--- src/rtl/node_turn_sequencer.sv ---
// node_turn_sequencer
//   Walks the line follower through a planned route one junction at a time.
//   A junction is a run of cycles where all three LSA channels read dark.
//   At each junction the block issues a relative turn command to the motion
//   stage and waits for that stage to acknowledge the turn before it looks
//   for the next junction.
//
// Ports
//   clk_50          system clock
//   rst_n           asynchronous active-low reset
//   start           1-cycle pulse: latch the route and begin
//   direction       absolute heading list, entry i at [2*i +: 2]
//   direction_count number of valid entries, 1..MAX_NODES
//   lsa_1/2/3       left/centre/right 12-bit line-sensor samples
//   turn_ack        motion stage has finished the requested turn
//   turn_req        turn command valid, held until turn_ack
//   turn_code       00 straight, 01 right, 11 left, 10 U-turn
//   heading         current absolute heading (00 N, 01 E, 10 S, 11 W)
//   node_count      nodes consumed so far
//   busy            route in progress
//   done            route finished, held until the next start
module node_turn_sequencer #(
  parameter int         MAX_NODES    = 10,
  parameter int         THR          = 1200,
  parameter int         NODE_CYCLES  = 6,
  parameter int         BLANK_CYCLES = 50000,
  parameter logic [1:0] INIT_HEADING = 2'b10
) (
  input  logic                   clk_50,
  input  logic                   rst_n,
  input  logic                   start,
  input  logic [2*MAX_NODES-1:0] direction,
  input  logic [5:0]             direction_count,
  input  logic [11:0]            lsa_1,
  input  logic [11:0]            lsa_2,
  input  logic [11:0]            lsa_3,
  input  logic                   turn_ack,
  output logic                   turn_req,
  output logic [1:0]             turn_code,
  output logic [1:0]             heading,
  output logic [5:0]             node_count,
  output logic                   busy,
  output logic                   done
);

  // One counter serves both the blanking and the node-qualification phases,
  // so it is sized for the longer of the two.
  localparam int CNT_MAX = (BLANK_CYCLES > NODE_CYCLES) ? BLANK_CYCLES : NODE_CYCLES;
  localparam int CNT_W   = $clog2(CNT_MAX + 1);

  localparam logic [11:0]      THR_V      = 12'(THR);
  localparam logic [CNT_W-1:0] BLANK_LAST = CNT_W'(BLANK_CYCLES - 1);
  localparam logic [CNT_W-1:0] NODE_LAST  = CNT_W'(NODE_CYCLES - 1);
  localparam logic [CNT_W-1:0] CNT_TOP    = CNT_W'(CNT_MAX);
  localparam logic [5:0]       MAX_CNT_V  = 6'(MAX_NODES);

  typedef enum logic [2:0] {IDLE, ARM, FOLLOW, TURN, DONE} state_t;

  state_t                 state_reg;
  logic [2:0]             on_reg;
  logic [CNT_W-1:0]       cnt_reg;
  logic [2*MAX_NODES-1:0] dir_reg;
  logic [5:0]             count_reg;
  logic [1:0]             nxt_reg;

  logic [1:0] dir_arr [MAX_NODES];
  logic [1:0] nxt_next;
  logic       all_on;
  logic [5:0] node_count_next;

  // Unpack the latched route into an indexable list of headings.
  for (genvar gi = 0; gi < MAX_NODES; gi++) begin : g_unpack
    assign dir_arr[gi] = dir_reg[2*gi +: 2];
  end

  // Entry for the node about to be consumed; node_count stays below
  // count_reg <= MAX_NODES whenever this is used.
  always_comb begin
    nxt_next = 2'b00;
    for (int i = 0; i < MAX_NODES; i++) begin
      if (node_count == 6'(i)) nxt_next = dir_arr[i];
    end
  end

  assign all_on          = &on_reg;
  assign node_count_next = node_count + 6'd1;

  always_ff @(posedge clk_50 or negedge rst_n) begin
    if (!rst_n) begin
      state_reg  <= IDLE;
      on_reg     <= 3'b000;
      cnt_reg    <= '0;
      dir_reg    <= '0;
      count_reg  <= 6'd0;
      nxt_reg    <= 2'b00;
      turn_req   <= 1'b0;
      turn_code  <= 2'b00;
      heading    <= INIT_HEADING;
      node_count <= 6'd0;
      busy       <= 1'b0;
      done       <= 1'b0;
    end else begin
      // Registered sensor qualification: FSM sees the line one cycle late.
      on_reg <= {lsa_3 > THR_V, lsa_2 > THR_V, lsa_1 > THR_V};

      case (state_reg)
        IDLE, DONE: begin
          if (start) begin
            dir_reg    <= direction;
            count_reg  <= direction_count;
            node_count <= 6'd0;
            heading    <= INIT_HEADING;
            cnt_reg    <= '0;
            if (direction_count == 6'd0 || direction_count > MAX_CNT_V) begin
              busy      <= 1'b0;
              done      <= 1'b1;
              state_reg <= DONE;
            end else begin
              busy      <= 1'b1;
              done      <= 1'b0;
              state_reg <= ARM;
            end
          end
        end

        // Blanking: the robot must leave the previous junction bar for
        // BLANK_CYCLES before a new junction can be recognised.
        ARM: begin
          if (all_on) begin
            cnt_reg <= '0;
          end else if (cnt_reg == BLANK_LAST) begin
            cnt_reg   <= '0;
            state_reg <= FOLLOW;
          end else if (cnt_reg != CNT_TOP) begin
            cnt_reg <= cnt_reg + 1'b1;
          end
        end

        FOLLOW: begin
          if (!all_on) begin
            cnt_reg <= '0;
          end else if (cnt_reg == NODE_LAST) begin
            cnt_reg   <= '0;
            nxt_reg   <= nxt_next;
            // Relative turn is the heading difference modulo 4.
            turn_code <= nxt_next - heading;
            turn_req  <= 1'b1;
            state_reg <= TURN;
          end else if (cnt_reg != CNT_TOP) begin
            cnt_reg <= cnt_reg + 1'b1;
          end
        end

        TURN: begin
          if (turn_ack && turn_req) begin
            turn_req   <= 1'b0;
            heading    <= nxt_reg;
            node_count <= node_count_next;
            if (node_count_next == count_reg) begin
              busy      <= 1'b0;
              done      <= 1'b1;
              state_reg <= DONE;
            end else begin
              state_reg <= ARM;
            end
          end
        end

        default: state_reg <= IDLE;
      endcase
    end
  end

endmodule

--- config.mk ---
export PLATFORM = asap7
export DESIGN_NAME = node_turn_sequencer
export DESIGN_NICKNAME = d
export VERILOG_FILES = /design/src/rtl/node_turn_sequencer.sv
export SDC_FILE = /design/constraint.sdc
export NUM_CORES = 1
export LEC_CHECK = 0
export BUFFER_PORTS_ARGS = -buffer_cell BUFx2_ASAP7_75t_R
export CAP_MARGIN = 0
export CORE_MARGIN = 1
export CORE_UTILIZATION = 35
export CORNER = BC
export DETAILED_ROUTE_END_ITERATION = 8
export PLACE_DENSITY = 0.65
export SLEW_MARGIN = 20
export SYNTH_ARGS = -nofsm -noshare
export SYNTH_HDL_FRONTEND = slang
export SYNTH_SLANG_ARGS = --single-unit
--- constraint.sdc ---
# times in ps, capacitances in fF
create_clock -name clk_50 -period 298 [get_ports clk_50]
set_input_delay 29.8 -clock clk_50 [delete_from_list [all_inputs] [get_ports clk_50]]
set_output_delay 29.8 -clock clk_50 [all_outputs]
set_load 1 [all_outputs]
Word level (Yosys, flattened, before mapping)

Cells that the tools add are included.

Add/sub/neg operators: 3
$lt $le $gt $ge: 4
Equal/unequal tests: 24
Mux-type cells: 46
Reductions and logical operators: 17

Operators by type and width:

| cell                                                  | number |
|---|---|
| two-way mux 16 bit                                    | 6 |
| one-hot mux 16 bit (3 select lines)                   | 1 |
| > comparator 12 x 11 -> 1 bit (second input constant) | 3 |
| equality test 6 x 3 -> 1 bit (second input constant)  | 4 |
| two-way mux 2 bit                                     | 12 |
| two-way mux 3 bit                                     | 8 |
| adder 16 x 1 -> 16 bit (second input constant)        | 1 |
| equality test 16 bit (second input constant)          | 1 |
| equality test 16 x 3 -> 1 bit (second input constant) | 1 |
| inequality test 16 bit (second input constant)        | 1 |
| inequality test 2 bit (second input constant)         | 7 |
| equality test 6 x 2 -> 1 bit (second input constant)  | 2 |
| equality test 6 x 4 -> 1 bit (second input constant)  | 2 |
| logical NOT 6 bit                                     | 2 |
| two-way mux 6 bit                                     | 2 |
| one-hot mux 3 bit (4 select lines)                    | 1 |
| one-hot mux 6 bit (2 select lines)                    | 1 |
| two-way mux 1 bit                                     | 11 |
| AND reduction 4 bit                                   | 2 |
| adder 6 x 1 -> 6 bit (second input constant)          | 1 |
| equality test 3 x 2 -> 1 bit (second input constant)  | 2 |
| equality test 6 x 1 -> 1 bit (second input constant)  | 1 |
| equality test 6 bit                                   | 1 |
| > comparator 6 x 4 -> 1 bit (second input constant)   | 1 |
| 15 further kinds                                      | 20 |

Bits in registers: 63
Input bits: 66
Output and inout port bits: 13
Word-level logic and storage cells: 106

Depth between registers and ports, before layout

Gate-level depths: netlist (run 1).

Depth after elaboration: 12
Depth in mapped cells: 9
Mapped depth without buffers: 7

Worst setup path before layout (run 1)

No wires, ideal clock.

Kind: register -> register
From: register cnt_reg[0]
To: register cnt_reg[14]
Library setup time: 14.8 ps
Data arrival time: 220.7 ps
Required time: 283.2 ps
Path slack: 62.5 ps
Cell stages (with the launch flop): 9
Buffers on the path: 2
Clock period less this slack: 235.5 ps
Path through: DFFASRHQNx1 > BUFx6f > OR4x1 > OR2x2 > OR5x1 > BUFx6f > OR4x1 > NAND2x1 > AND3x2

Word-level cells in the longest chain between the ends: 5
Elaborated cells between the ends (all ways): 10
Those cells by class: add/sub: 1; eq/ne: 3; mux: 6

Ends and longest elaborated chain:

| what                                                             | line     | text |
|---|---|---|
| from (decl)                                                      | 61       | `logic [CNT_W-1:0] cnt_reg;` |
| from (signal assigned)                                           | 135      | `cnt_reg <= cnt_reg + 1'b1;` |
| from (signal assigned)                                           | 150      | `cnt_reg <= cnt_reg + 1'b1;` |
| adder 16 x 1 -> 16 bit or inequality test 16 bit (tied branches) | n/a      |  |
| two-way mux 16 bit                                               | 134, 149 |  |
| two-way mux 16 bit (on tied branches)                            | 142, 131 |  |
| two-way mux 16 bit (on tied branches)                            | 140, 129 |  |
| one-hot mux 16 bit (3 select lines) (*)                          | 106      | `case (state_reg)` |

Mark *: on every way between the ends. The rest lies on a longest branch, timed or not.
A chain may end at the register's enable or synchronous reset.

Worst setup path after layout (run 1)

From: register state_reg[1]
To: register cnt_reg[14]

Word-level cells in the longest chain between the ends: 4
Elaborated cells between the ends (all ways): 9
Those cells by class: eq/ne: 4; mux: 1; reduce/logical: 4

Ends and longest elaborated chain:

| what                                                                  | line | text |
|---|---|---|
| from (decl)                                                           | 59   | `state_t state_reg;` |
| from (signal assigned)                                                | 90   | `state_reg <= IDLE;` |
| from (signal assigned)                                                | 117  | `state_reg <= DONE;` |
| from (signal assigned)                                                | 121  | `state_reg <= ARM;` |
| equality test 3 bit or logical NOT 3 bit (tied branches)              | 106  |  |
| OR reduction 2 bit                                                    | 106  |  |
| inequality test 2 bit (no line) or nonzero test 3 bit (tied branches) | n/a  |  |
| AND reduction 2 bit (no line)                                         | n/a  |  |

Parallel ways exist; a longest one is shown, timed or not.

==> impl_metrics.ini, run 1 <==
[outcome]
outcome = complete, no violations

[die]
die-height_um = 14.28
die-area_um2 = 203.8
start_util = 0.3557
core-area_um2 = 148.3
ios = 79
rows = 45
die_x_um = 14.28

[grt]
grt_max_degree = 49
grt_pass1_wl_um = 1748
grt_use_total = 0.06503
grt.overflow.total = 0
grt_pass1_vias = 3807

[logic_synthesis]
yosys.area_share.simple = 0.2797
yosysTopAreaCellShare = 0.4527
syn-instance-count = 377
syn_area_per_cell_um2 = 0.1399
synth_area_leaders = DFFASRHQNx1, AO21x1, AND3x1, OR3x1, NAND2x1
synth_cell_types = 32
synth_xor_area_frac = 0.03648
synth_warnings = 1
synth.largest_area_cell = DFFASRHQNx1
async_flop_share = 1.000
ys.flop_type = DFFASRHQNx1
synth_fa_ha_area_frac = 0
synth-compound-area-share = 0.1667
yosysSeqAreaShare = 0.4527
synth_comb_area_leader = simple AND/OR/NAND/NOR gates
ys_seq_elements = 63
synth_area_um2 = 52.75

[pwr]
p_int_mw = 0.8399
power.share.clock = 0.206
peakVddDrop_v = 0.004061
p_switching_mw = 0.4939
leakagePower_nw = 33.07
power_mw = 1.334
p_comb_frac = 0.431
swShare = 0.3703
p_seq_frac = 0.363
powerDensity_mw_per_mm2 = 20150

[clock_network]
cts_root_buf = BUFx4
insertion_delay_ps = 47
h-tree-depth = 3
cts_buffer_depth = 2
cts_tree = built
cts_sinks = 63
cts_made_buffers = 9
clkTransAtPathRegs_ps = 17

[sta]
slew_headroom = 0.6027
rsz0062_at_grt = no
tns_ps = 0
max_freq_ghz = 3.761
period_share = 0.8921
worst_pin_slew_ps = 127.1
finalClockSkew_ps = 3.077
final_max_slew_viol_count = 0
fin_crit_ps = 265.9
final-hold-violation-count = 0
setup_viol = 0

[detailed_routing]
drc_errors = 0
vias = 4085
dr.pass1.iters = 6
drtIter0Drc = 90
wl_um = 1061
wl_per_cell_um = 1.679
antenna_left = 0
vias_per_cell = 6.464

[run]
max-cap-violations = 0

[layout]
fillers = 768
final_nets = 603
stdcell_count = 632
drive_gt1_frac = 0.3358
antenna_cells = 0
largest_reg_flops = 20
area_growth_pct = 25.48

[critical_path]
r2r-start = state_reg[1]
cp_data_required_time_ps = 330
critical_path_class = reg -> reg
worstSetupEndpointType = register
start_kind = register
cp.arrival_ps = 298
crit_start = state_reg[1]
crit_fanout = 9

[place]
place_congestion = 0.5451
numPlacedInstances = 593
dpl.hpwl_um = 790.6
io_buffers = 78

[min_path]
hp-class = in -> async
placed cells by master, fill, tap and decap left out, drive strengths merged, types with 16 or more instances in the layout:
cell,count
AND2,16
AND3,29
AO21,43
BUF,120
DFFASRHQN,63
INV,38
NAND2,24
NOR2,24
OR3,25
TIEHI,63
power groups by stage:
stage / Combinational [mW] / Clock, mW / Sequential [mW]
floorplan: 0.533 / 0 / 0.461
global placement: 0.560 / 0 / 0.491
detailed placement: 0.566 / 0 / 0.491
CTS: 0.575 / 0.279 / 0.484
global route: 0.603 / 0.290 / 0.490
finish: 0.575 / 0.275 / 0.484
layout make-up:
type | instances | area (um^2) | share of cell area
tap | 90 | 2.624 | 0.03965
clock buffer | 13 | 1.735 | 0.02621
inverter | 35 | 1.575 | 0.02379
sequential | 63 | 23.88 | 0.3608
tie | 63 | 2.756 | 0.04163
clock inverter | 3 | 0.2624 | 0.003965
multi-input combinational | 258 | 25.47 | 0.3848
timing repair buffer | 107 | 7.888 | 0.1192
path summary, 6_finish.rpt:
check,end,slack (ps),cells after the start
min in group clk_50,dir_reg[9],6,3
max in group asynchronous,dir_reg[17],223,2
min reg2reg,turn_req,39,1
min,dir_reg[0],0.5,1
max,cnt_reg[14],32,8
max reg2reg,cnt_reg[14],32,8
cell families (layout without fill, tap and decap cells):
logic type | after synthesis | count (layout)
AND/OR/NAND/NOR | 159 | 159
AO/OA/AOI/OAI | 87 | 87
flip-flops | 63 | 63
buffers and inverters | 55 | 158
XOR/XNOR | 12 | 12
other | 1 | 63
stage by stage:
| stage | utilization | hold slack [ps] | cell area, um^2 | worst slack (ps) |
|---|---|---|---|---|
| 2_1_floorplan | - | 4.008 | 55.46 | 62.52 |
| 3_3_place_gp | 0.4216 | 38.81 | 62.52 | 41.90 |
| 3_5_place_dp | 0.4216 | 39.19 | 62.52 | 37.73 |
| 4_1_cts | 0.4464 | 3.211 | 66.19 | 34.41 |
| 5_1_grt | 0.4464 | 1.935 | 66.19 | 24.22 |
| 6_report | 0.4464 | 0.5441 | 66.19 | 32.14 |
cells in the mapped netlist (6+ instances only):
| library cell | number |
|---|---|
| AO21x1 | 43 |
| OR4x1 | 11 |
| AND3x1 | 27 |
| INVx1 | 34 |
| XNOR2x2 | 9 |
| OA21x2 | 15 |
| NOR2x1 | 24 |
| OAI21x1 | 14 |
| AND4x1 | 13 |
| OR3x1 | 25 |
| DFFASRHQNx1 | 63 |
| NAND2x1 | 24 |
| AND2x2 | 16 |
| BUFx2 | 14 |
| OR2x2 | 6 |
per-layer routing:
layer	wire, um	vias to the layer above	global-route usage	share of wire
M6	0	0	0	0
M2	426	2238	0.1521	0.40
M5	36	0	0.02352	0.034
M7	0	-	0	0
M1	-	1566	-	-
M4	119	41	0.03117	0.11
M3	478	240	0.1147	0.45
critical path, cell delays in order (launching register included):
cell and delay (ps):
DFFASRHQNx1 62, INVx1 25, AO21x1 17, AOI21x1 19, OR5x1 42, BUFx3 22
OR4x1 32, NAND2x1 9, AND3x2 21
what timing repair did:
item                                   in CTS  in global routing
setup buffers                               0                  0
endpoints found under the hold margin      20                  0
resized for setup                           0                  0
hold buffers                               23                  0
Power figures use the tool's default switching activity.
==> run 2, diff against run 1 <==
ABC_CLOCK_PERIOD_IN_PS = 240   (was not set)
PLACE_DENSITY = 0.67   (was 0.65)
clock period = 240 ps   (was 298 ps; I/O delays follow)
==> run 2 against run 1 <==
  * Fmax up 16%
  * Sequential share of layout area down 2.0 points
  * Combinational power up 39%
  * Register-to-register slack worse by 21 ps
  * Count of clock-buffer cells in the layout up 2
  * Setup slack worse by 21 ps
==> impl_metrics.ini, run 2 (synthesized netlist as in run 1, its figures left out) <==
[outcome]
outcome = complete, no violations

[sta]
whs_ps = 2.396
fin_crit_ps = 229.1
period_share = 0.9544
finalClockSkew_ps = 3.628
rsz0062_at_grt = no
setup_ws_ps = 10.95
slew_headroom = 0.6057
worst_pin_slew_ps = 126.2
max_freq_ghz = 4.366
final-hold-violation-count = 0
setup_viol = 0
tns_ps = 0
final_max_slew_viol_count = 0

[clock_network]
insertion_delay_ps = 47
cts_root_buf = BUFx4
postCtsSetupBuffers = 0
cts_tree = built
h-tree-depth = 3
cts_made_buffers = 9
post_cts_resized = 0
cts_sinks = 63
cts_buffer_depth = 2
clkTransAtPathRegs_ps = 16

[pwr]
power.share.clock = 0.199
powerDensity_mw_per_mm2 = 24640
p_comb_frac = 0.464
p_seq_frac = 0.337
p_int_mw = 1.109
leakagePower_nw = 37.43
peakVddDrop_v = 0.005267
swShare = 0.3583
p_switching_mw = 0.6190
power_mw = 1.728

[critical_path]
cp_data_required_time_ps = 272
crit_fanout = 10
cp_common_cell = OR4x1
worstSetupEndpointType = register
critical_path.slowest_cell = DFFASRHQNx1
slowest_delay_ps = 44
start_kind = register
critical_path_class = reg -> reg
path_cells = OR4x1 -> OR2x2 -> OR5x1 -> BUFx6f -> OR4x1 -> NAND2x1 -> AND3x2
cp.arrival_ps = 261

[detailed_routing]
wl_m4_um = 117
highest_layer = M5
drtIter0Drc = 111
dr.pass1.iters = 4
wl_per_cell_um = 1.642
antenna_left = 0
drc_errors = 0
wl_m3_um = 528
wl_um = 1115
vias = 4190
vias_per_cell = 6.171
wl_m2_um = 434

[grt]
grt_use_total = 0.06798
grt_max_degree = 36
grt_pass1_wl_um = 1855
grt.overflow.total = 0
grt_pass1_vias = 4105

[layout]
final_nets = 650
final_cell_mix = BUFx2, DFFASRHQNx1, TIEHIx1
largest_reg_flops = 20
stdcell_count = 679
area_growth_pct = 32.92
antenna_cells = 0
drive_gt1_frac = 0.3888
final_common_cell = BUFx2

[place]
numPlacedInstances = 618
place_congestion = 0.5438
dpl.hpwl_um = 851.8
io_buffers = 78
place_ws_ps = 15.64

[die]
rows = 45
die_x_um = 14.28
ios = 79
die-height_um = 14.28
die-area_um2 = 203.8
start_util = 0.3557
core-area_um2 = 148.3

[min_path]
hp-class = in -> reg

[run]
max-cap-violations = 0
## run 2: cell types whose count changed in the layout (fill, tap and decap cells not counted)
cell,change
BUFx6f,+2
BUFx8,-1
BUFx2,+24
BUFx3,+23
INVx4,-1
BUFx12,+1
INVx5,-1
## run 2: metal layers
layer | vias up | GRT usage
M7 | - | 0
M1 | 1660 | -
M2 | 2256 | 0.1494
M3 | 236 | 0.1293
M6 | 0 | 0
M5 | 0 | 0.02332
M4 | 38 | 0.03193
## run 2: worst paths after layout
path | from | end | slack (ps) | depth (start not counted)
max | cnt_reg[3] | cnt_reg[14] | 11 | 7
min | lsa_1[10] | on_reg[0] | 2 | 3
max reg2reg | cnt_reg[3] | cnt_reg[14] | 11 | 7
min reg2reg | turn_req | turn_req | 38 | 1
max in group asynchronous | rst_n | on_reg[1] | 167 | 3
min in group asynchronous | rst_n | dir_reg[10] | 4 | 2
## run 2: cell type report
class	count	area (um^2)
sequential	63	23.88
clock buffer	15	1.939
multi-input combinational	258	25.47
tie	63	2.756
fill	760	78.16
timing repair buffer	154	11.80
clock inverter	1	0.07290
tap	90	2.624
inverter	35	1.575
## run 2: power groups by stage
| stage | sequential [mW] | clock (mW) | combinational, mW |
|---|---|---|---|
| after global routing | 0.589 | 0.361 | 0.838 |
| after global placement | 0.589 | 0 | 0.776 |
| after CTS | 0.583 | 0.349 | 0.797 |
| final | 0.582 | 0.344 | 0.801 |
| after detailed placement | 0.591 | 0 | 0.782 |
| after floorplan | 0.573 | 0 | 0.662 |
## run 2: what timing repair did
action                                  in CTS  in global routing
endpoints found under the setup margin       0                  0
hold buffers                                32                 13
hold endpoints to repair                    30                 13
## run 2: worst max-delay path: cells and delay by family (launching register included)
family | cells | cell delay, ps
simple gates | 6 | 150
buf+inv | 1 | 20
flops | 1 | 44
## run 2: metrics by stage
stage | area [um^2] | utilization
finish | 70.12 | 0.4729
global route | 70.12 | 0.4729
CTS | 69.17 | 0.4665
detailed placement | 64.82 | 0.4372
global placement | 64.82 | 0.4372
floorplan | 55.46 | -
==> run 3, diff against run 2 <==
ABC_AREA = 1   (was not set)
==> run 3 against run 2 <==
  * Die area rose by 5.6%
  * First-iteration DRC count down 9.0%
  * Sequential share of layout area down 1.3 points
  * Total power down 62%
  * Setup slack better by 0.25 ps
  * Clock power shrank 11%
  * Sequential power is 51% lower
  * Global-route usage about the same
  * Critical path type unchanged
  * Critical endpoint is now done
  * Largest power group is now the clock network
==> impl_metrics.ini, run 3 <==
[outcome]
outcome = complete, no violations

[sta]
finalClockSkew_ps = 3.134
fin_crit_ps = 228.8
worst_pin_slew_ps = 119.0
period_share = 0.9533
slew_headroom = 0.6281
max_freq_ghz = 4.371
whs_ps = 2.009
final-hold-violation-count = 0
rsz0062_at_grt = no
setup_viol = 0
tns_ps = 0
final_max_slew_viol_count = 0

[run]
max-cap-violations = 0

[critical_path]
critical_path.slowest_cell = DFFASRHQNx1
start_kind = register
reg2reg_to = done
critical_path_class = reg -> reg
worstSetupEndpointType = register
crit_buf_inv = 0
slowest_delay_ps = 62
rrSetupSlack_ps = 11
cp.arrival_ps = 262
r2r-start = node_count[1]
path_cells = NOR2x2 -> AND2x4 -> NAND2x2 -> XOR2x2 -> XOR2x1 -> NAND2x1 -> OAI21x1 -> AO21x1 -> NAND2x1
cp_data_required_time_ps = 273
cp_common_cell = NAND2x1
cp_top_family = simple AND/OR/NAND/NOR gates
rr_worst_depth = 9
crit_fanout = 5
cp.depth = 9

[pwr]
peakVddDrop_v = 0.002891
powerDensity_mw_per_mm2 = 9134
leakagePower_nw = 42.29

[logic_synthesis]
synth_area_leaders = DFFASRHQNx1, NAND2x1, AND3x1, AO21x1, INVx1
synth_warnings = 1
async_flop_share = 1.000
yosysSeqAreaShare = 0.4250
netlist_top_cells_count = NAND2x1, DFFASRHQNx1, INVx1
yosysTopAreaCellShare = 0.4250
ys_seq_elements = 63
ys.flop_type = DFFASRHQNx1
yosysMostFrequentCell = NAND2x1
syn-instance-count = 410
synth_cell_types = 38
synth_area_um2 = 56.19
syn_area_per_cell_um2 = 0.1371
synth.largest_area_cell = DFFASRHQNx1

[place]
dpl_cell_area_um2 = 67.51
numPlacedInstances = 643
io_buffers = 78
dpl.hpwl_um = 880.9
place_congestion = 0.5428

[layout]
stdcell_count = 708
final_area_um2 = 72.81
fillers = 773
largest_reg_flops = 20
final_common_cell = BUFx2
antenna_cells = 0
final_nets = 677
final_cell_mix = BUFx2, NAND2x1, DFFASRHQNx1, TIEHIx1, INVx1
area_growth_pct = 29.58
drive_gt1_frac = 0.3653
final_core_util = 0.4640

[min_path]
hp-class = in -> async

[detailed_routing]
drc_errors = 0
wl_um = 1135
wl_m3_um = 565
antenna_left = 0
wl_m4_um = 114
wl_m2_um = 418
wl_per_cell_um = 1.603
vias = 4220
drtIter0Drc = 101
vias_per_cell = 5.960
dr.pass1.iters = 3

[die]
die_x_um = 14.67
die-height_um = 14.67
die-area_um2 = 215.2
core-area_um2 = 156.9
ios = 79
rows = 46
start_util = 0.3580

[clock_network]
cts_buffer_depth = 2
cts_root_buf = BUFx4
post_cts_resized = 0
cts_tree = built
clkTransAtPathRegs_ps = 17
insertion_delay_ps = 47
h-tree-depth = 3
cts_sinks = 63
cts_made_buffers = 9

[grt]
grt_pass1_vias = 4197
grt_use_total = 0.06812
grt_pass1_wl_um = 1904
grt_max_degree = 45
grt.overflow.total = 0
run 3: through the flow:
step / power, mW / worst slack (ps)
after global routing: 0.6872 / 2.658
after global placement: 0.3479 / 18.89
after detailed placement: 0.3484 / 14.28
after floorplan: 0.3133 / 24.09
after CTS: 0.6654 / 12.52
final: 0.6651 / 11.20
run 3: final cells by class:
cell class	count	area [um^2]	area share
Timing Repair Buffer	137	10.25	0.1408
Inverter	61	2.829	0.03885
Clock buffer	12	1.400	0.01922
Tie cell	63	2.756	0.03785
Sequential cell	63	23.88	0.3280
Clock inverter	4	0.3353	0.004606
Tap cell	92	2.683	0.03684
Multi-Input combinational cell	276	28.68	0.3939
run 3: kinds of logic after synthesis:
| family | Yosys count | synth area share |
|---|---|---|
| AND/OR/NAND/NOR | 192 | 0.3381 |
| AO/OA/AOI/OAI | 73 | 0.1401 |
| buffers and inverters | 70 | 0.06383 |
| flip-flops | 63 | 0.4250 |
| XOR/XNOR | 11 | 0.03217 |
| other | 1 | 0.0007784 |
run 3: worst max-delay path by stage:
stage	endpoint	slack (ps)	startpoint
2_1_floorplan	done	24	node_count[1]
3_3_place_gp	done	19	node_count[1]
3_5_place_dp	done	14	node_count[1]
4_1_cts	done	13	node_count[1]
5_1_grt	turn_code[1]	3	node_count[4]
6_report	done	11	node_count[1]
run 3: worst reg2reg max path, stage by stage, from the launching register on:
cell and delay, ps:
DFFASRHQNx1 62, NOR2x2 19, AND2x4 20, NAND2x2 9, XOR2x2 24, XOR2x1 19, NAND2x1 13, OAI21x1 19
AO21x1 24, NAND2x1 8
run 3: power breakdown:
part / total, mW / internal (mW) / leakage, nW / switching [mW]
clock network: 0.307 / 0.151 / 1.35 / 0.156
registers: 0.285 / 0.285 / 7.36 / 0.000326
logic: 0.0732 / 0.0388 / 33.6 / 0.0343
run 3: routing by layer:
layer | share of wire | track usage | up-vias
M6 | 0 | 0 | 0
M3 | 0.50 | 0.1415 | 223
M4 | 0.10 | 0.02755 | 41
M2 | 0.37 | 0.1416 | 2279
M1 | - | - | 1677
M5 | 0.031 | 0.02114 | 0
M7 | 0 | 0 | -
run 3: timing repair:
item	in CTS	in global routing
setup buffers	0	0
endpoints found under the hold margin	55	13
hold buffers	36	13
